The PDK used here is IHP SG13G2 with a modified .lib file: the timing, capacitance and power values were changed, while the .lef, .gds and wire RC files are unchanged. All results below are for the modified .lib, and differ from what the original PDK gives.

`src/rtl/screen_io_pkg.sv`:
```
// screen_io_pkg: PicoBlaze port addresses shared by the screen select I/O block
package screen_io_pkg;
  localparam logic [7:0] PORT_PEND = 8'h00;
  localparam logic [7:0] PORT_EVT  = 8'h01;
  localparam logic [7:0] PORT_LED  = 8'h02;
  localparam logic [7:0] PORT_SEL  = 8'h03;
  localparam logic [7:0] PORT_MASK = 8'h04;
  localparam logic [7:0] PORT_MODE = 8'h05;
endpackage

```
`src/rtl/evt_irq_ctrl.sv`:
```
// evt_irq_ctrl: rising-edge event latch with W1C pending bits and maskable interrupt
module evt_irq_ctrl #(
  parameter int NUM_EVT = 4
) (
  input  logic               clk,
  input  logic               reset,
  input  logic [NUM_EVT-1:0] evt,
  input  logic               clr_we,
  input  logic [NUM_EVT-1:0] clr_bits,
  input  logic               mask_we,
  input  logic [NUM_EVT-1:0] mask_bits,
  input  logic               interrupt_ack,
  output logic [NUM_EVT-1:0] pending,
  output logic [NUM_EVT-1:0] irq_mask,
  output logic               interrupt
);
  logic [NUM_EVT-1:0] evt_q, rise;
  logic edge_hit;
  assign rise = evt & ~evt_q;
  assign edge_hit = |(rise & irq_mask);
  always_ff @(posedge clk or posedge reset)
    if (reset) begin
      evt_q     <= '0;
      pending   <= '0;
      irq_mask  <= '1;
      interrupt <= 1'b0;
    end else begin
      evt_q     <= evt;
      pending   <= (clr_we ? pending & ~clr_bits : pending) | rise;
      irq_mask  <= mask_we ? mask_bits : irq_mask;
      interrupt <= edge_hit ? 1'b1 : interrupt_ack ? 1'b0 : interrupt;
    end
endmodule

```
`src/rtl/screen_select_io.sv`:
```
// screen_select_io: PicoBlaze I/O for frame-synchronous screen selection, LEDs and event interrupts
module screen_select_io
  import screen_io_pkg::*;
#(
  parameter int                     NUM_SCREENS = 4,
  parameter int                     COLOR_W     = 12,
  parameter int                     NUM_EVT     = 4,
  parameter int                     LED_W       = 8,
  parameter logic [NUM_SCREENS-1:0] CLEAR_MASK  = 4'b1100,
  localparam int                    SEL_W       = $clog2(NUM_SCREENS)
) (
  input  logic                           clk,
  input  logic                           reset,
  input  logic [NUM_SCREENS*COLOR_W-1:0] screens,
  input  logic                           frame_start,
  input  logic [NUM_EVT-1:0]             evt,
  input  logic [7:0]                     port_id,
  input  logic                           write_strobe,
  input  logic [7:0]                     out_port,
  output logic [7:0]                     in_port,
  output logic                           interrupt,
  input  logic                           interrupt_ack,
  output logic [COLOR_W-1:0]             color,
  output logic [SEL_W-1:0]               mode,
  output logic [LED_W-1:0]               led,
  output logic                           reset_plyrScrn
);
  logic [NUM_EVT-1:0] pending, irq_mask;
  logic [SEL_W-1:0] req_sel;
  logic [7:0] rd_data;
  logic wr_pend, wr_led, wr_sel, wr_mask;
  assign wr_pend = write_strobe && port_id == PORT_PEND;
  assign wr_led  = write_strobe && port_id == PORT_LED;
  assign wr_sel  = write_strobe && port_id == PORT_SEL && int'(out_port) < NUM_SCREENS;
  assign wr_mask = write_strobe && port_id == PORT_MASK;
  evt_irq_ctrl #(.NUM_EVT(NUM_EVT)) u_evt (
    .clk          (clk),
    .reset        (reset),
    .evt          (evt),
    .clr_we       (wr_pend),
    .clr_bits     (out_port[NUM_EVT-1:0]),
    .mask_we      (wr_mask),
    .mask_bits    (out_port[NUM_EVT-1:0]),
    .interrupt_ack(interrupt_ack),
    .pending      (pending),
    .irq_mask     (irq_mask),
    .interrupt    (interrupt)
  );
  always_comb
    rd_data = port_id == PORT_PEND ? 8'(pending)  :
              port_id == PORT_EVT  ? 8'(evt)      :
              port_id == PORT_SEL  ? 8'(req_sel)  :
              port_id == PORT_MASK ? 8'(irq_mask) :
              port_id == PORT_MODE ? 8'(mode)     : 8'h00;
  // mode samples the pre-write req_sel, so a same-cycle write waits for the next frame
  always_ff @(posedge clk or posedge reset)
    if (reset) begin
      in_port        <= '0;
      led            <= '0;
      req_sel        <= '0;
      mode           <= '0;
      color          <= '0;
      reset_plyrScrn <= CLEAR_MASK[0];
    end else begin
      in_port        <= rd_data;
      led            <= wr_led ? out_port[LED_W-1:0] : led;
      req_sel        <= wr_sel ? out_port[SEL_W-1:0] : req_sel;
      mode           <= frame_start ? req_sel : mode;
      color          <= screens[int'(mode)*COLOR_W +: COLOR_W];
      reset_plyrScrn <= CLEAR_MASK[mode];
    end
endmodule

```
`config.mk`:
```
export PLATFORM = ihp-sg13g2
export DESIGN_NAME = screen_select_io
export DESIGN_NICKNAME = d
export VERILOG_FILES = /design/src/rtl/screen_io_pkg.sv /design/src/rtl/evt_irq_ctrl.sv /design/src/rtl/screen_select_io.sv
export SDC_FILE = /design/constraint.sdc
export NUM_CORES = 1
export LEC_CHECK = 0
export BUFFER_PORTS_ARGS = -buffer_cell sg13g2_buf_2
export CAP_MARGIN = 25
export CORE_ASPECT_RATIO = 1.75
export CORE_MARGIN = 22
export CORE_UTILIZATION = 47
export CTS_BUF_LIST = sg13g2_buf_16
export CTS_CLUSTER_SIZE = 7
export DETAILED_ROUTE_END_ITERATION = 6
export LIB_FILES = /design/modified/sg13g2_stdcell_typ_1p20V_25C.lib
export PLACE_DENSITY = 0.82
export SKIP_CTS_REPAIR_TIMING = 1
export SLEW_MARGIN = 20
export SYNTH_ARGS = -nofsm -noshare
export SYNTH_HDL_FRONTEND = slang
export SYNTH_HIERARCHICAL = 1
export SYNTH_SLANG_ARGS = --single-unit
```
`constraint.sdc`:
```
create_clock -name clk -period 1.3 [get_ports clk]
set_clock_uncertainty 0.2 [all_clocks]
set_input_delay 0.13 -clock clk [delete_from_list [all_inputs] [get_ports clk]]
set_output_delay 0.13 -clock clk [all_outputs]
set_load 0.02 [all_outputs]
```
`ihp-sg13g2_excerpts/config.mk`:
```
# Excerpt of ihp-sg13g2/config.mk
# A value set with ?= is a default, which the design's own settings replace.
export DONT_USE_CELLS += \
sg13g2_lgcp_1 \
sg13g2_sighold \
sg13g2_slgcp_1 \
sg13g2_dfrbp_2
export IO_PLACER_V ?= Metal2
export IO_PLACER_H ?= Metal3
export CORE_MARGIN ?= 17.5
export PLACE_DENSITY ?= 0.65
export MIN_ROUTING_LAYER    ?= Metal2
export MAX_ROUTING_LAYER    ?= Metal5
```
`ihp-sg13g2_excerpts/tech.lef`:
```
# Excerpt of ihp-sg13g2/lef/sg13g2_tech.lef
LAYER Metal2
  TYPE ROUTING ;
  DIRECTION VERTICAL ;
  PITCH 0.48 ;
  WIDTH 0.20 ;
END Metal2
LAYER Metal3
  TYPE ROUTING ;
  DIRECTION HORIZONTAL ;
  PITCH 0.42 ;
  WIDTH 0.20 ;
END Metal3
LAYER Metal4
  TYPE ROUTING ;
  DIRECTION VERTICAL ;
  PITCH 0.48 ;
  WIDTH 0.20 ;
END Metal4
LAYER Metal5
  TYPE ROUTING ;
  DIRECTION HORIZONTAL ;
  PITCH 0.42 ;
  WIDTH 0.20 ;
END Metal5
# Excerpt of ihp-sg13g2/lef/sg13g2_stdcell.lef
SITE CoreSite
  CLASS CORE ;
  SIZE 0.48 BY 3.78 ;
END CoreSite
```
`ihp-sg13g2_excerpts/setRC.tcl`:
```
# Excerpt of ihp-sg13g2/setRC.tcl
# Resistance in kohm and capacitance in pF, per um of wire. Final timing uses extracted values instead.
set_layer_rc -layer Metal2 -resistance 2.53519E-03 -capacitance 1.69121E-04
set_layer_rc -layer Metal3 -resistance 1.54329E-03 -capacitance 1.82832E-04
set_layer_rc -layer Metal4 -resistance 6.31424E-04 -capacitance 1.66454E-04
set_layer_rc -layer Metal5 -resistance 6.84051E-04 -capacitance 8.57431E-05
set_wire_rc -signal -resistance 2.07259E-03 -capacitance 1.73072E-04
set_wire_rc -clock -resistance 2.48603E-03 -capacitance 1.44812E-04
```
`ihp-sg13g2_excerpts/modified/cells.lib`:
```
/* modified .lib (not the original values) */
/* An excerpt, not the whole library; the values are the modified ones that the flow read. Cells:
   for some kinds of gate, the type with the most total area after synthesis (run 1). Some cells of
   the worst setup path after layout (run 1) are included. Delay tables are given for some arcs of
   that path, cut to the rows and columns near its slews and loads. Where several tables fit an
   arc's edges, the slowest sets its delay; tables that set no delay on this path are left out.
   Further tables are examples, with their first few index points only. Everything else is left out.
   */
/* /design/modified/sg13g2_stdcell_typ_1p20V_25C.lib (modified) */
library (sg13g2_stdcell_typ_1p20V_25C) {
  delay_model : table_lookup;
  capacitive_load_unit (1,pf);
  leakage_power_unit : "1pW";
  time_unit : "1ns";
  voltage_unit : "1V";
  nom_voltage : 1.2;
  power_lut_template (POWER_7x7ds1) {
    variable_1 : input_transition_time;
    variable_2 : total_output_net_capacitance;
  }
  lu_table_template (TIMING_DELAY_7x7ds1) {
    variable_1 : input_net_transition;
    variable_2 : total_output_net_capacitance;
  }
  power_lut_template (passive_POWER_7x1ds1) {
    variable_1 : input_transition_time;
  }
  cell (sg13g2_a21o_1) {
    area : 12.7008;
    cell_leakage_power : 139.3;
    pin (X) {
      direction : "output";
      function : "((A1*A2)+B1)";
      max_capacitance : 0.3;
      timing () {
        related_pin : "A1";
        timing_sense : positive_unate;
        timing_type : combinational;
        cell_rise (TIMING_DELAY_7x7ds1) {
          index_1 ("0.0186, 0.0966, 0.174");
          index_2 ("0.001, 0.0234");
          values ( \
            "0.0888456, 0.166606", \
            "0.128307, 0.206205", \
            "0.156274, 0.235407" \
          );
        }
      }
    }
    pin (A1) {
      direction : "input";
      capacitance : 0.00220124;
    }
    pin (A2) {
      direction : "input";
      capacitance : 0.00227395;
    }
    pin (B1) {
      direction : "input";
      capacitance : 0.00213162;
    }
  }
  cell (sg13g2_and2_1) {
    area : 9.072;
    cell_leakage_power : 110.088;
    pin (X) {
      direction : "output";
      function : "(A*B)";
      max_capacitance : 0.3;
      timing () {
        related_pin : "A";
        timing_sense : positive_unate;
        timing_type : combinational;
        cell_rise (TIMING_DELAY_7x7ds1) {
          index_1 ("0.0186, 0.0966");
          index_2 ("0.001, 0.0234");
          values ( \
            "0.051712, 0.105364", \
            "0.07682, 0.131231" \
          );
        }
      }
    }
    pin (A) {
      direction : "input";
      capacitance : 0.00203405;
    }
    pin (B) {
      direction : "input";
      capacitance : 0.0020289;
    }
  }
  cell (sg13g2_buf_1) {
    area : 7.2576;
    cell_leakage_power : 164.372;
    pin (X) {
      direction : "output";
      function : "A";
      max_capacitance : 0.3;
    }
    pin (A) {
      direction : "input";
      capacitance : 0.00244446;
    }
  }
  cell (sg13g2_buf_2) {
    area : 9.072;
    pin (X) {
      direction : "output";
      function : "A";
      max_capacitance : 0.6;
      timing () {
        related_pin : "A";
        timing_sense : positive_unate;
        timing_type : combinational;
        cell_fall (TIMING_DELAY_7x7ds1) {
          index_1 ("0.0186, 0.0966");
          index_2 ("0.001, 0.0468");
          values ( \
            "0.0586058, 0.117665", \
            "0.0934356, 0.153743" \
          );
        }
      }
    }
    pin (A) {
      direction : "input";
      capacitance : 0.0028288;
    }
  }
  cell (sg13g2_dfrbpq_1) {
    area : 48.9888;
    cell_leakage_power : 403.308;
    pin (Q) {
      direction : "output";
      function : "IQ";
      max_capacitance : 0.3;
      timing () {
        related_pin : "CLK";
        timing_sense : non_unate;
        timing_type : rising_edge;
        cell_rise (TIMING_DELAY_7x7ds1) {
          index_1 ("0.0186, 0.0966");
          index_2 ("0.001, 0.0234");
          values ( \
            "0.123486, 0.175029", \
            "0.153168, 0.205165" \
          );
        }
      }
    }
    pin (CLK) {
      direction : "input";
      capacitance : 0.00288047;
      internal_power () {
        rise_power (passive_POWER_7x1ds1) {
          index_1 ("0.0186, 0.0966, 0.174");
          values ( \
            "0.00607574, 0.00586328, 0.00587779" \
          );
        }
      }
    }
    pin (D) {
      direction : "input";
      capacitance : 0.0014764;
    }
    pin (RESET_B) {
      direction : "input";
      capacitance : 0.00529013;
    }
    ff (IQ,IQN) {
      clear : "RESET_B'";
      clocked_on : "CLK";
      next_state : "D";
    }
  }
  cell (sg13g2_inv_1) {
    area : 5.4432;
    cell_leakage_power : 48.5125;
    pin (Y) {
      direction : "output";
      function : "!(A)";
      max_capacitance : 0.3;
      timing () {
        related_pin : "A";
        timing_sense : negative_unate;
        timing_type : combinational;
        cell_rise (TIMING_DELAY_7x7ds1) {
          index_1 ("0.0186, 0.0966");
          index_2 ("0.001, 0.0234, 0.039");
          values ( \
            "0.0230325, 0.0950845, 0.143513", \
            "0.0446134, 0.142664, 0.193023" \
          );
        }
      }
      internal_power () {
        related_pin : "A";
        rise_power (POWER_7x7ds1) {
          index_1 ("0.0186, 0.0966");
          index_2 ("0.001, 0.0234");
          values ( \
            "0.000941389, 0.00121057", \
            "0.00094111, 0.00106073" \
          );
        }
      }
    }
    pin (A) {
      direction : "input";
      capacitance : 0.00306817;
    }
  }
  cell (sg13g2_mux2_1) {
    area : 18.144;
    pin (X) {
      direction : "output";
      function : "(!S*A0)+(S*A1)";
      max_capacitance : 0.3;
      timing () {
        related_pin : "S";
        timing_sense : negative_unate;
        timing_type : combinational;
        when : "(A0 * !A1)";
        cell_fall (TIMING_DELAY_7x7ds1) {
          index_1 ("0.174, 0.3294");
          index_2 ("0.001, 0.0234, 0.039");
          values ( \
            "0.195199, 0.261745, 0.298507", \
            "0.22602, 0.292661, 0.329322" \
          );
        }
      }
    }
    pin (A0) {
      direction : "input";
      capacitance : 0.00216883;
    }
    pin (A1) {
      direction : "input";
      capacitance : 0.00225;
    }
    pin (S) {
      direction : "input";
      capacitance : 0.00393924;
    }
  }
  cell (sg13g2_mux4_1) {
    area : 38.1024;
    cell_leakage_power : 492.874;
    pin (X) {
      direction : "output";
      function : "(A0*(!S0*!S1))+(A1*(S0*!S1))+(A2*(!S0*S1))+(A3*(S0*S1))";
      max_capacitance : 0.3;
      internal_power () {
        related_pin : "S1";
        rise_power (POWER_7x7ds1) {
          index_1 ("0.0186, 0.0966");
          index_2 ("0.001, 0.0234");
          values ( \
            "0.00542862, 0.00564704", \
            "0.00564281, 0.00590736" \
          );
        }
      }
    }
    pin (A0) {
      direction : "input";
      capacitance : 0.00217027;
    }
    pin (A1) {
      direction : "input";
      capacitance : 0.0021526;
    }
    pin (A2) {
      direction : "input";
      capacitance : 0.00216922;
    }
    pin (A3) {
      direction : "input";
      capacitance : 0.00221739;
    }
    pin (S0) {
      direction : "input";
      capacitance : 0.00643405;
    }
    pin (S1) {
      direction : "input";
      capacitance : 0.00391408;
    }
  }
  cell (sg13g2_nand2_1) {
    area : 7.2576;
    cell_leakage_power : 83.683;
    pin (Y) {
      direction : "output";
      function : "!(A*B)";
      max_capacitance : 0.3;
    }
    pin (A) {
      direction : "input";
      capacitance : 0.00271277;
    }
    pin (B) {
      direction : "input";
      capacitance : 0.00279943;
    }
  }
  cell (sg13g2_nand4_1) {
    area : 10.8864;
    pin (Y) {
      direction : "output";
      function : "!(A*B*C*D)";
      max_capacitance : 0.3;
      timing () {
        related_pin : "D";
        timing_sense : negative_unate;
        timing_type : combinational;
        cell_fall (TIMING_DELAY_7x7ds1) {
          index_1 ("0.0186, 0.0966, 0.174");
          index_2 ("0.001, 0.0234");
          values ( \
            "0.0705129, 0.221756", \
            "0.0924749, 0.246487", \
            "0.107525, 0.266421" \
          );
        }
      }
    }
    pin (A) {
      direction : "input";
      capacitance : 0.00269877;
    }
    pin (B) {
      direction : "input";
      capacitance : 0.00282972;
    }
    pin (C) {
      direction : "input";
      capacitance : 0.00284733;
    }
    pin (D) {
      direction : "input";
      capacitance : 0.00281938;
    }
  }
  cell (sg13g2_nor2_1) {
    area : 7.2576;
    cell_leakage_power : 76.2896;
    pin (Y) {
      direction : "output";
      function : "!(A+B)";
      max_capacitance : 0.3;
    }
    pin (A) {
      direction : "input";
      capacitance : 0.00273661;
    }
    pin (B) {
      direction : "input";
      capacitance : 0.00262715;
    }
  }
  cell (sg13g2_nor3_1) {
    area : 9.072;
    pin (Y) {
      direction : "output";
      function : "!(A+B+C)";
      max_capacitance : 0.3;
      timing () {
        related_pin : "A";
        timing_sense : negative_unate;
        timing_type : combinational;
        cell_rise (TIMING_DELAY_7x7ds1) {
          index_1 ("0.0186, 0.0966");
          index_2 ("0.001, 0.0234");
          values ( \
            "0.0898169, 0.322454", \
            "0.119738, 0.354491" \
          );
        }
      }
    }
    pin (A) {
      direction : "input";
      capacitance : 0.00270988;
    }
    pin (B) {
      direction : "input";
      capacitance : 0.00272003;
    }
    pin (C) {
      direction : "input";
      capacitance : 0.00260888;
    }
  }
  cell (sg13g2_nor4_1) {
    area : 10.8864;
    pin (Y) {
      direction : "output";
      function : "!(A+B+C+D)";
      max_capacitance : 0.3;
      timing () {
        related_pin : "D";
        timing_sense : negative_unate;
        timing_type : combinational;
        cell_rise (TIMING_DELAY_7x7ds1) {
          index_1 ("0.0966, 0.174");
          index_2 ("0.001, 0.0234");
          values ( \
            "0.112016, 0.428407", \
            "0.134242, 0.460117" \
          );
        }
      }
    }
    pin (A) {
      direction : "input";
      capacitance : 0.00268807;
    }
    pin (B) {
      direction : "input";
      capacitance : 0.0027027;
    }
    pin (C) {
      direction : "input";
      capacitance : 0.0026751;
    }
    pin (D) {
      direction : "input";
      capacitance : 0.00254933;
    }
  }
  cell (sg13g2_tielo) {
    area : 7.2576;
    cell_leakage_power : 43.9645;
    pin (L_LO) {
      direction : "output";
      function : "0";
    }
  }
}
```
# results with the modified .lib
# Cells and area after synthesis (run 1), for the excerpt's cell types
[synth_cell_usage]
columns = ["cell", "n", "total_area_um2"]
rows = [
  ["dfrbpq_1", 42, 2057.5],
  ["mux4_1", 12, 457.2],
  ["mux2_1", 18, 326.6],
  ["inv_1", 12, 65.3],
  ["nor2_1", 9, 65.3],
  ["a21o_1", 4, 50.8],
  ["buf_1", 7, 50.8],
  ["nand2_1", 6, 43.5],
  ["nor4_1", 4, 43.5],
  ["nor3_1", 3, 27.2],
  ["and2_1", 2, 18.1],
  ["nand4_1", 1, 10.9],
  ["tielo", 1, 7.3],
  ["types not in the excerpt (7)", 19, 221.2],
  ["total", 140, 3445.4],
]

# Slew, load and delay along the final worst setup path (run 1)
# Extracted parasitics: loads include the wires, and delays are computed at the effective capacitance, not at the whole load.
[layout_path_start]
path_kind = "input port to flip-flop"
input_arrival_ns = 0.1300
[layout_path_arcs]
columns = ["cell", "arc", "edges", "wire_delay_in_ns", "input_transition_ns", "fanout", "load_pF", "arc_delay_ns", "t_out_ns"]
rows = [
  ["buf_2", "A->X", "fall->fall", 0.0000, 0.0001, 3, 0.0148, 0.0679, 0.1979],
  ["nor3_1", "A->Y", "fall->rise", 0.0002, 0.0327, 1, 0.0036, 0.1219, 0.3201],
  ["nand4_1", "D->Y", "rise->fall", 0.0000, 0.0971, 1, 0.0087, 0.1456, 0.4657],
  ["nor4_1", "D->Y", "fall->rise", 0.0001, 0.1114, 2, 0.0124, 0.2778, 0.7437],
  ["mux2_1", "S->X", "rise->fall", 0.0002, 0.3055, 1, 0.0084, 0.2431, 0.9870],
]
[layout_capture]
arrival_ns = 0.9871
t_required_ns = 1.1577
setup_slack_ns = 0.1706

# results with the modified .lib
==> key figures, run 1 <==
Status
  – Status: completed

GRT
  – Total gr overflow: 0
  – GRT busiest layer: Metal2
  – Metal3 Track Usage GR: 0.09901
  – GRT Total Usage: 0.07175
  – First-pass GRT wire length: 12450 um
  – Largest net degree at the start of global routing: 9
  – Vias in the first global route: 1546
  – Routing usage on Metal2: 0.2044
  – Antenna violations before repair: 0
  – Routing usage on Metal4: 0

Route
  – DR WL/cell: 32.13 um
  – Vias per inst: 5.594
  – DR iter-0 viols: 78
  – Via count: 1555
  – DR pass1 iterations: 4
  – Total Wirelength: 8931 um
  – Routed Antenna Nets: 0
  – Drc violations: 0

Power and ir drop
  – Pwr dens: 482.2 nW/um^2
  – Power Total: 2.471 mW
  – LEAKAGE: 161.9 nW
  – Peak supply drop: 5.759 mV
  – Share of power burned in registers: 0.399
  – Clock network fraction of design power: 0.510
  – Net Switching: 0.5501 mW
  – Switching Fraction: 0.2226
  – Pint: 1.921 mW
  – Power share of the combinational group: 0.090

Placed design
  – Gp weighted congestion: 0.6098
  – DP HPWL: 7174 um
  – Number of port buffers: 100

STA
  – Slew headroom: 0.8782
  – Fin. Hold Viols: 0
  – Least-Margin Pin Slew: 0.3055 ns
  – Slew Viols, Final: 0
  – Tcrit/Tclk final: 0.8688
  – F_max: 885.4 MHz
  – Min Clock Period, post-route: 1.129 ns
  – RSZ-0062 raised after global routing: false
  – Setup violations, final: 0
  – Max-fanout violation count: 0
  – Setup total negative slack: 0 ns

Floorplanning
  – # Taps: 0
  – DIE AREA: 17100 sq um
  – Die X: 108.7 um
  – Num rows: 29
  – Initial cell density of the core: 0.4887
  – CORE AREA: 7051 sq um
  – I/O pin cnt: 105
  – Die Y: 157.3 um

Worst setup path
  – Data arrival time of the critical path: 0.99 ns
  – Crit-path max cell delay: 0.28 ns
  – Crit start category: input port
  – Critical-path cell list: buf_2 -> nor3_1 -> nand4_1 -> nor4_1 -> mux2_1
  – Maximum fanout along the worst path: 3
  – Delay-heaviest family, CP: simple AND/OR/NAND/NOR gates
  – Worst path slowest cell: nor4_1
  – Crit Path Class: in2reg
  – Critical Path RT: 1.16 ns
  – CP bufs+invs: 1
  – Critical Path Sink Type: register

CTS
  – Clk pin slew, worst setup/hold paths: 0.02 ns
  – Skew-Pair Late Insertion Delay: 0.15 ns
  – Clk buf depth: 2
  – Root Driver: buf_16
  – CTS tree: done
  – H-Tree Depth: 3
  – Clock tree sinks: 42
  – CTS Buf Count: 9

Synthesis
  – YS warnings: 4
  – Post-synthesis sequential area ratio: 0.5972
  – Post-Syn Area per Cell: 24.61 sq um
  – Synth unique cells: 20
  – Cell count after synthesis: 140
  – Synthesis-stage register bit count: 42
  – Synthesized area: 3446 sq um

Layout
  – P&R area growth vs syn: 48.71%
  – Share of cells above drive strength 1: 0.4245
  – Layout net count: 347
  – N_diodes: 0

Hold path
  – Min-Delay Path Class: in2reg

Job
  – Max cap viols: 0
==> cell usage in the layout, fill, tap and decap left out <==
cell / count
buf_8: 1
dlygate4sd3_1: 14
nand2b_2: 1
dfrbpq_1: 42
buf_2: 103
tielo: 4
a22oi_1: 4
a21o_1: 4
buf_4: 2
a21oi_1: 4
a221oi_1: 2
nand4_1: 1
mux2_1: 18
buf_1: 7
and2_1: 2
nand3_1: 1
nor4_1: 4
nor3_1: 3
nor2_1: 9
nor2b_1: 5
inv_1: 18
mux4_1: 12
nor4_2: 2
buf_16: 9
nand2_1: 6
==> sequential cells by signal (all words and copies together), names as in the netlist <==
register	cells
mode	2
req_sel	2
u_evt/irq_mask	4
led	8
color	12
u_evt/evt_q	4
in_port	4
reset_plyrScrn	1
u_evt/interrupt	1
u_evt/pending	4
==> synthesized netlist by cell type, drive strengths merged <==
master  instances  area share
nor4            6       0.025
a221oi          2      0.0084
nor2b           5       0.013
mux2           18       0.095
nor2            9       0.019
tielo           1      0.0021
nand2b          1      0.0042
mux4           12        0.13
inv            12       0.019
a21oi           4       0.011
and2            2      0.0053
a22oi           4       0.013
nand3           1      0.0026
buf             7       0.015
dfrbpq         42        0.60
a21o            4       0.015
nor3            3      0.0079
nand4           1      0.0032
nand2           6       0.013
==> layer usage <==
layer   part of all wire  wire (um)
Metal2              0.59       5253
Metal3              0.39       3464
Metal4             0.023        206
Metal5           0.00078          7
==> final timing paths <==
path                       cells past startpoint  slack (ns)              from               end
max                                            5        0.17       out_port[3]        req_sel[0]
min                                            2        0.01       screens[15]          color[3]
max reg2reg                                    2        0.29           mode[0]          color[9]
min reg2reg                                    1        0.07  u_evt/pending[2]  u_evt/pending[2]
max in group asynchronous                      4        0.34             reset        in_port[0]
min in group asynchronous                      2        0.10             reset    u_evt/evt_q[2]
==> metrics by stage <==
stage          setup WS (ns)    util  cell area, sq um  hold slack, ns  cells
6_report              0.1706  0.7267              5124         0.01038    278
4_1_cts               0.1803  0.6943              4895         -0.1475    264
3_3_place_gp        -0.03206  0.6307              4447         0.02222    248
2_1_floorplan        0.07913       -              3467        -0.04454    143
3_5_place_dp         0.04708  0.6318              4454         0.02267    249
5_1_grt              0.09787  0.7267              5124        0.001661    278
==> cell families after synthesis <==
logic type | synth area share
muxes | 0.2275
buffers and inverters | 0.03370
other | 0.002106
DFF | 0.5972
and+or+nand+nor | 0.09321
AOI/OAI and AO/OA | 0.04630
==> final cells by class <==
class	instances	area [sq um]
Clock buffer	9	408.2
Clock inverter	6	32.66
Fill cell	291	1927
Inverter	12	65.32
Multi-Input combinational cell	78	1265
Sequential cell	42	2058
Tie cell	4	29.03
Timing Repair Buffer	127	1266
==> power by group through the flow <==
stage	clock network [mW]	logic, mW	registers, mW
finish	1.26	0.223	0.986
global route	1.32	0.242	0.989
CTS	1.28	0.201	0.986
detailed placement	0	0.199	0.992
global placement	0	0.193	0.991
floorplan	0	0.0642	1.01
Power figures use the tool's default switching activity.
==> run 2: changes to the inputs <==
Settings changed: PLACE_DENSITY 0.82 to 0.81, SYNTH_HIERARCHICAL 1 to default.
# results with the modified .lib
==> key figures, run 2 <==
Synthesis
  – Top area cells in the synthesized netlist: dfrbpq_1 (59%), mux4_1 (13%), mux2_1 (9.4%), a22oi_1 (1.9%), nor2b_1 (1.8%)
  – Synthesized area: 3476 sq um (+0.90%)
  – YS warnings: 1 (-3)
  – Cell count after synthesis: 141 (+0.71%)
  – Yosys top cell by area: dfrbpq_1
  – Synthesis-stage register bit count: 42 (unchanged)
  – Yosys top cell area share: 0.5919 (-0.005286)
  – Post-synthesis sequential area ratio: 0.5919 (-0.005286)
  – Synth unique cells: 22 (+10%)
  – Commonest cells post-synth: dfrbpq_1 (42), mux2_1 (18), mux4_1 (12)
  – Most common cell in the synthesized netlist: dfrbpq_1
  – Post-Syn Area per Cell: 24.66 sq um (+0.18%)
  – Post-synth top flop: dfrbpq_1

Route
  – Drc violations: 0 (unchanged)
  – DR WL/cell: 30.71 um (-4.4%)
  – Routed Antenna Nets: 0 (unchanged)
  – Via count: 1597 (+2.7%)
  – Total Wirelength: 9089 um (+1.8%)
  – DR iter-0 viols: 77 (-1.3%)
  – DR pass1 iterations: 4 (unchanged)
  – Vias per inst: 5.395 (-3.5%)

Floorplanning
  – Die Y: 157.8 um (+0.32%)
  – DIE AREA: 17200 sq um (+0.58%)
  – Die X: 109.0 um (+0.26%)
  – I/O pin cnt: 105 (unchanged)
  – Initial cell density of the core: 0.4894 (+0.0007223)
  – # Taps: 0 (unchanged)
  – CORE AREA: 7103 sq um (+0.75%)
  – Num rows: 29 (unchanged)

STA
  – Setup violations, final: 0 (unchanged)
  – Slew Viols, Final: 0 (unchanged)
  – Least-Margin Pin Slew: 0.2744 ns (-0.03103 ns)
  – Max-fanout violation count: 0 (unchanged)
  – WHS: 0.01371 ns (+0.003324 ns)
  – Min Clock Period, post-route: 1.268 ns (+0.1387 ns)
  – Slew headroom: 0.8906 (+0.01238)
  – Final WS setup: 0.03191 ns (-0.1387 ns)
  – F_max: 788.6 MHz (-11%)
  – Tcrit/Tclk final: 0.9755 (+0.1067)
  – Fin. Hold Viols: 0 (unchanged)

CTS
  – Skew-Pair Late Insertion Delay: 0.15 ns (about the same)
  – Clk buf depth: 2 (unchanged)
  – Clock tree sinks: 42 (unchanged)
  – Root Driver: buf_16
  – H-Tree Depth: 3 (unchanged)
  – CTS Buf Count: 9 (unchanged)
  – CTS tree: done
  – Clk pin slew, worst setup/hold paths: 0.02 ns (about the same)

Placed design
  – DP HPWL: 7257 um (+1.2%)
  – Number of port buffers: 100 (unchanged)
  – DP Area: 4482 sq um (+0.61%)
  – Post-Place Setup Slack: -0.0004888 ns (-0.04757 ns)
  – Gp weighted congestion: 0.5161 (-15%)

GRT
  – GRT Total Usage: 0.06986 (-0.001884)
  – Vias in the first global route: 1540 (-0.39%)
  – Largest net degree at the start of global routing: 9 (unchanged)
  – Antenna violations before repair: 0 (unchanged)
  – First-pass GRT wire length: 12100 um (-2.8%)
  – Total gr overflow: 0 (unchanged)

Layout
  – Layout net count: 365 (+5.2%)
  – Most common cell after layout, fill and taps aside: buf_2
  – Final instance area: 5412 sq um (+5.6%)
  – Largest register by flop count: color
  – Share of cells above drive strength 1: 0.3986 (-0.02581)
  – Final core utilization: 0.7619 (+0.03523)
  – Top Registers: color x12, led x8
  – N_diodes: 0 (unchanged)
  – Commonest non-fill, non-tap cells in the layout: buf_2 (101), dfrbpq_1 (42), dlygate4sd3_1 (30)
  – Max FFs per register: 12 (unchanged)
  – P&R area growth vs syn: 55.69%

Worst setup path
  – Crit Path Class: in2reg
  – Critical Path Sink Type: register
  – Delay-heaviest family, CP: buffers and inverters
  – Critical-path cell list: dlygate4sd3_1 -> buf_2 -> nor2_1 -> nand4_1 -> nor3_1 -> mux2_1
  – Maximum fanout along the worst path: 2 (-1)
  – Crit start category: input port
  – Worst path slowest cell: dlygate4sd3_1
  – Crit-path max cell delay: 0.34 ns (+0.06 ns)
  – CP bufs+invs: 2 (+1)
  – Critical Path RT: 1.16 ns (about the same)
  – Setup slack, reg-to-reg: 0.12 ns (-0.17 ns)
  – Data arrival time of the critical path: 1.13 ns (+0.14 ns)

Power and ir drop
  – LEAKAGE: 155.2 nW (-4.1%)
  – Peak supply drop: 4.665 mV (-19%)
  – Pwr dens: 458.3 nW/um^2 (-5.0%)
  – Power Total: 2.481 mW (+0.39%)

Status
  – Status: completed

Hold path
  – Min-Delay Path Class: in2reg

Job
  – Max cap viols: 0 (unchanged)
==> run 2: power by group <==
group	internal, mW	switching [mW]
Sequential	0.972	0.0107
Clock	0.833	0.425
Combinational	0.129	0.112
Total	1.93	0.547
==> run 2: cell type report <==
cell class                 instances  area [sq um]
clock inverter                     6         32.66
timing repair buffer             144          1522
clock buffer                       9         408.2
tie                                4         29.03
sequential                        42          2058
inverter                           9         50.80
fill                             297          1691
multi-input combinational         82          1312
==> run 2: path summary, 6_finish.rpt <==
path	endpoint	cells past startpoint	from
worst max-delay path	req_sel[1]	6	out_port[7]
worst min-delay path	color[5]	2	screens[17]
worst max register to register	color[11]	2	mode[0]
worst min register to register	reset_plyrScrn	0	mode[1]
max in group asynchronous	mode[0]	4	reset
min in group asynchronous	led[0]	2	reset
==> run 2: cell families (layout without fill, tap and decap cells) <==
logic type	Yosys count	in the layout	share of synthesized area
other	1	4	0.002088
AO/OA/AOI/OAI	15	15	0.04639
multiplexers	30	30	0.2255
AND/OR/NAND/NOR	37	37	0.1054
flip-flops	42	42	0.5919
buffers and inverters	16	168	0.02871
==> run 2: per-stage QoR <==
stage / setup TNS [ns] / instances
finish: 0 / 296
global route: -0.004892 / 296
CTS: 0 / 266
detailed placement: -0.0004888 / 251
global placement: 0 / 251
floorplan: 0 / 144
==> run 2: layer usage <==
metal	wire, um	global-route usage	vias up
Metal1	-	-	869
Metal2	6121	0.2274	700
Metal3	2780	0.07646	28
Metal4	187	0	0
Metal5	0	0	-
==> run 3: changes to the inputs <==
Settings changed: BUFFER_PORTS_ARGS -buffer_cell sg13g2_buf_2 to -buffer_cell sg13g2_buf_1.
# results with the modified .lib
==> key figures, run 3 (synthesis gave the netlist of run 2 again) <==
CTS
  – H-Tree Depth: 3 (unchanged)
  – Clock tree sinks: 42 (unchanged)
  – Skew-Pair Late Insertion Delay: 0.16 ns (about the same)
  – Clk buf depth: 2 (unchanged)
  – Root Driver: buf_16
  – CTS Buf Count: 9 (unchanged)
  – Clk pin slew, worst setup/hold paths: 0.02 ns (about the same)
  – CTS tree: done

Floorplanning
  – Die Y: 157.8 um (unchanged)
  – Initial cell density of the core: 0.4894 (unchanged)
  – Num rows: 29 (unchanged)
  – DIE AREA: 17200 sq um (unchanged)
  – Die X: 109.0 um (unchanged)
  – CORE AREA: 7103 sq um (unchanged)
  – I/O pin cnt: 105 (unchanged)
  – # Taps: 0 (unchanged)

Layout
  – Layout net count: 353 (-3.3%)
  – Largest register by flop count: color
  – P&R area growth vs syn: 43.63%
  – Final instance area: 4993 sq um (-7.7%)
  – Max FFs per register: 12 (unchanged)
  – Final core utilization: 0.7029 (-0.05900)
  – Reg area: 2058 sq um (unchanged)
  – Footprint of the multi-input gates: 1312 sq um (unchanged)
  – Commonest non-fill, non-tap cells in the layout: buf_1 (115), dfrbpq_1 (42), mux2_1 (18)
  – Top Registers: color x12, led x8
  – Fillers: 322 (+8.4%)
  – Most common cell after layout, fill and taps aside: buf_1
  – N_diodes: 0 (unchanged)
  – Share of cells above drive strength 1: 0.05634 (-0.3423)

Hold path
  – HP Start: out_port[1]
  – Worst hold path cell count: 2 (unchanged)
  – Hold Path End: led[1]
  – Min-Delay Path Class: in2reg

Worst setup path
  – Data arrival time of the critical path: 1.15 ns (+0.02 ns)
  – Setup slack, reg-to-reg: 0.009 ns (-0.11 ns)
  – R2R cell count: 3 (+1)
  – Critical Path RT: 1.16 ns (about the same)
  – R2r startpoint: mode[0]
  – Crit start category: register
  – Critical-path cell list: buf_1 -> mux4_1 -> dlygate4sd3_1
  – Maximum fanout along the worst path: 7 (+5)
  – Crit Path Class: reg2reg
  – Crit-path max cell delay: 0.37 ns (+0.03 ns)
  – RR Endpoint: color[11]
  – CP startpoint: mode[0]
  – Worst path slowest cell: dlygate4sd3_1
  – Critical Path Sink Type: register

GRT
  – Total gr overflow: 0 (unchanged)
  – Vias in the first global route: 1602 (+4.0%)
  – Antenna violations before repair: 0 (unchanged)
  – First-pass GRT wire length: 12170 um (+0.60%)
  – Largest net degree at the start of global routing: 9 (unchanged)
  – Metal3 Track Usage GR: 0.07646 (unchanged)
  – Routing usage on Metal4: 0 (unchanged)
  – GRT busiest layer: Metal2
  – Routing usage on Metal2: 0.2272 (-0.0002920)
  – GRT Total Usage: 0.06980 (about the same)

Route
  – Via count: 1599 (+0.13%)
  – DR pass1 iterations: 4 (unchanged)
  – Routed Antenna Nets: 0 (unchanged)
  – Drc violations: 0 (unchanged)
  – DR WL/cell: 30.98 um (+0.89%)
  – Vias per inst: 5.630 (+4.4%)
  – Total Wirelength: 8798 um (-3.2%)
  – DR iter-0 viols: 99 (+29%)

STA
  – Slew Viols, Final: 0 (unchanged)
  – Setup total negative slack: 0 ns (unchanged)
  – Slew headroom: 0.8933 (+0.002703)
  – Tcrit/Tclk final: 0.9932 (+0.01774)
  – Least-Margin Pin Slew: 0.2677 ns (-0.006776 ns)
  – Setup violations, final: 0 (unchanged)
  – Final WS setup: 0.008846 ns (-0.02306 ns)
  – Min Clock Period, post-route: 1.291 ns (+0.02306 ns)
  – Max-fanout violation count: 0 (unchanged)
  – F_max: 774.5 MHz (-1.8%)
  – Fin. Hold Viols: 0 (unchanged)

Power and ir drop
  – Peak supply drop: 8.158 mV (+75%)
  – LEAKAGE: 155.9 nW (+0.42%)
  – Power Total: 2.428 mW (-2.1%)
  – Pwr dens: 486.3 nW/um^2 (+6.1%)

Placed design
  – Number of port buffers: 100 (unchanged)
  – Post-Place Setup Slack: 0.02508 ns (+0.02557 ns)
  – Gp weighted congestion: 0.5199 (+0.74%)
  – DP HPWL: 7315 um (+0.80%)
  – DP Area: 4307 sq um (-3.9%)

Status
  – Status: completed

Job
  – Max cap viols: 0 (unchanged)
## run 3: metal layers
metal,wire length [um],up-vias
Metal5,0,-
Metal4,296,0
Metal3,2726,46
Metal2,5775,713
Metal1,-,840
## run 3: area by class of cell
type                       instances  area share
sequential                        42      0.4121
multi-input combinational         82      0.2627
timing repair buffer             132      0.2209
clock buffer                       9     0.08176
inverter                           9     0.01017
clock inverter                     6    0.006541
tie                                4    0.005814
## run 3: worst max-delay path by stage
stage / endpoint / cells after the start
after floorplan: led[0] / 4
after global placement: req_sel[1] / 5
after detailed placement: req_sel[0] / 5
after CTS: req_sel[1] / 5
after global routing: color[11] / 3
final: color[11] / 3
## run 3: power breakdown
part	switching [mW]	internal [mW]
clock	0.420	0.832
sequential	0.00979	0.972
combinational	0.108	0.0864
total	0.538	1.89
## run 3: worst max-delay path, delay by kind of cell, from the launching register on
kind	cells	cell delay (ns)
mux	1	0.24
flops	1	0.24
buf+inv	2	0.51
## run 3: through the flow
step / cells / hold WS, ns
6_report: 284 / 0.006891
5_1_grt: 284 / -0.008476
4_1_cts: 269 / -0.1553
3_5_place_dp: 254 / 0.02286
3_3_place_gp: 254 / 0.02305
2_1_floorplan: 144 / -0.04454
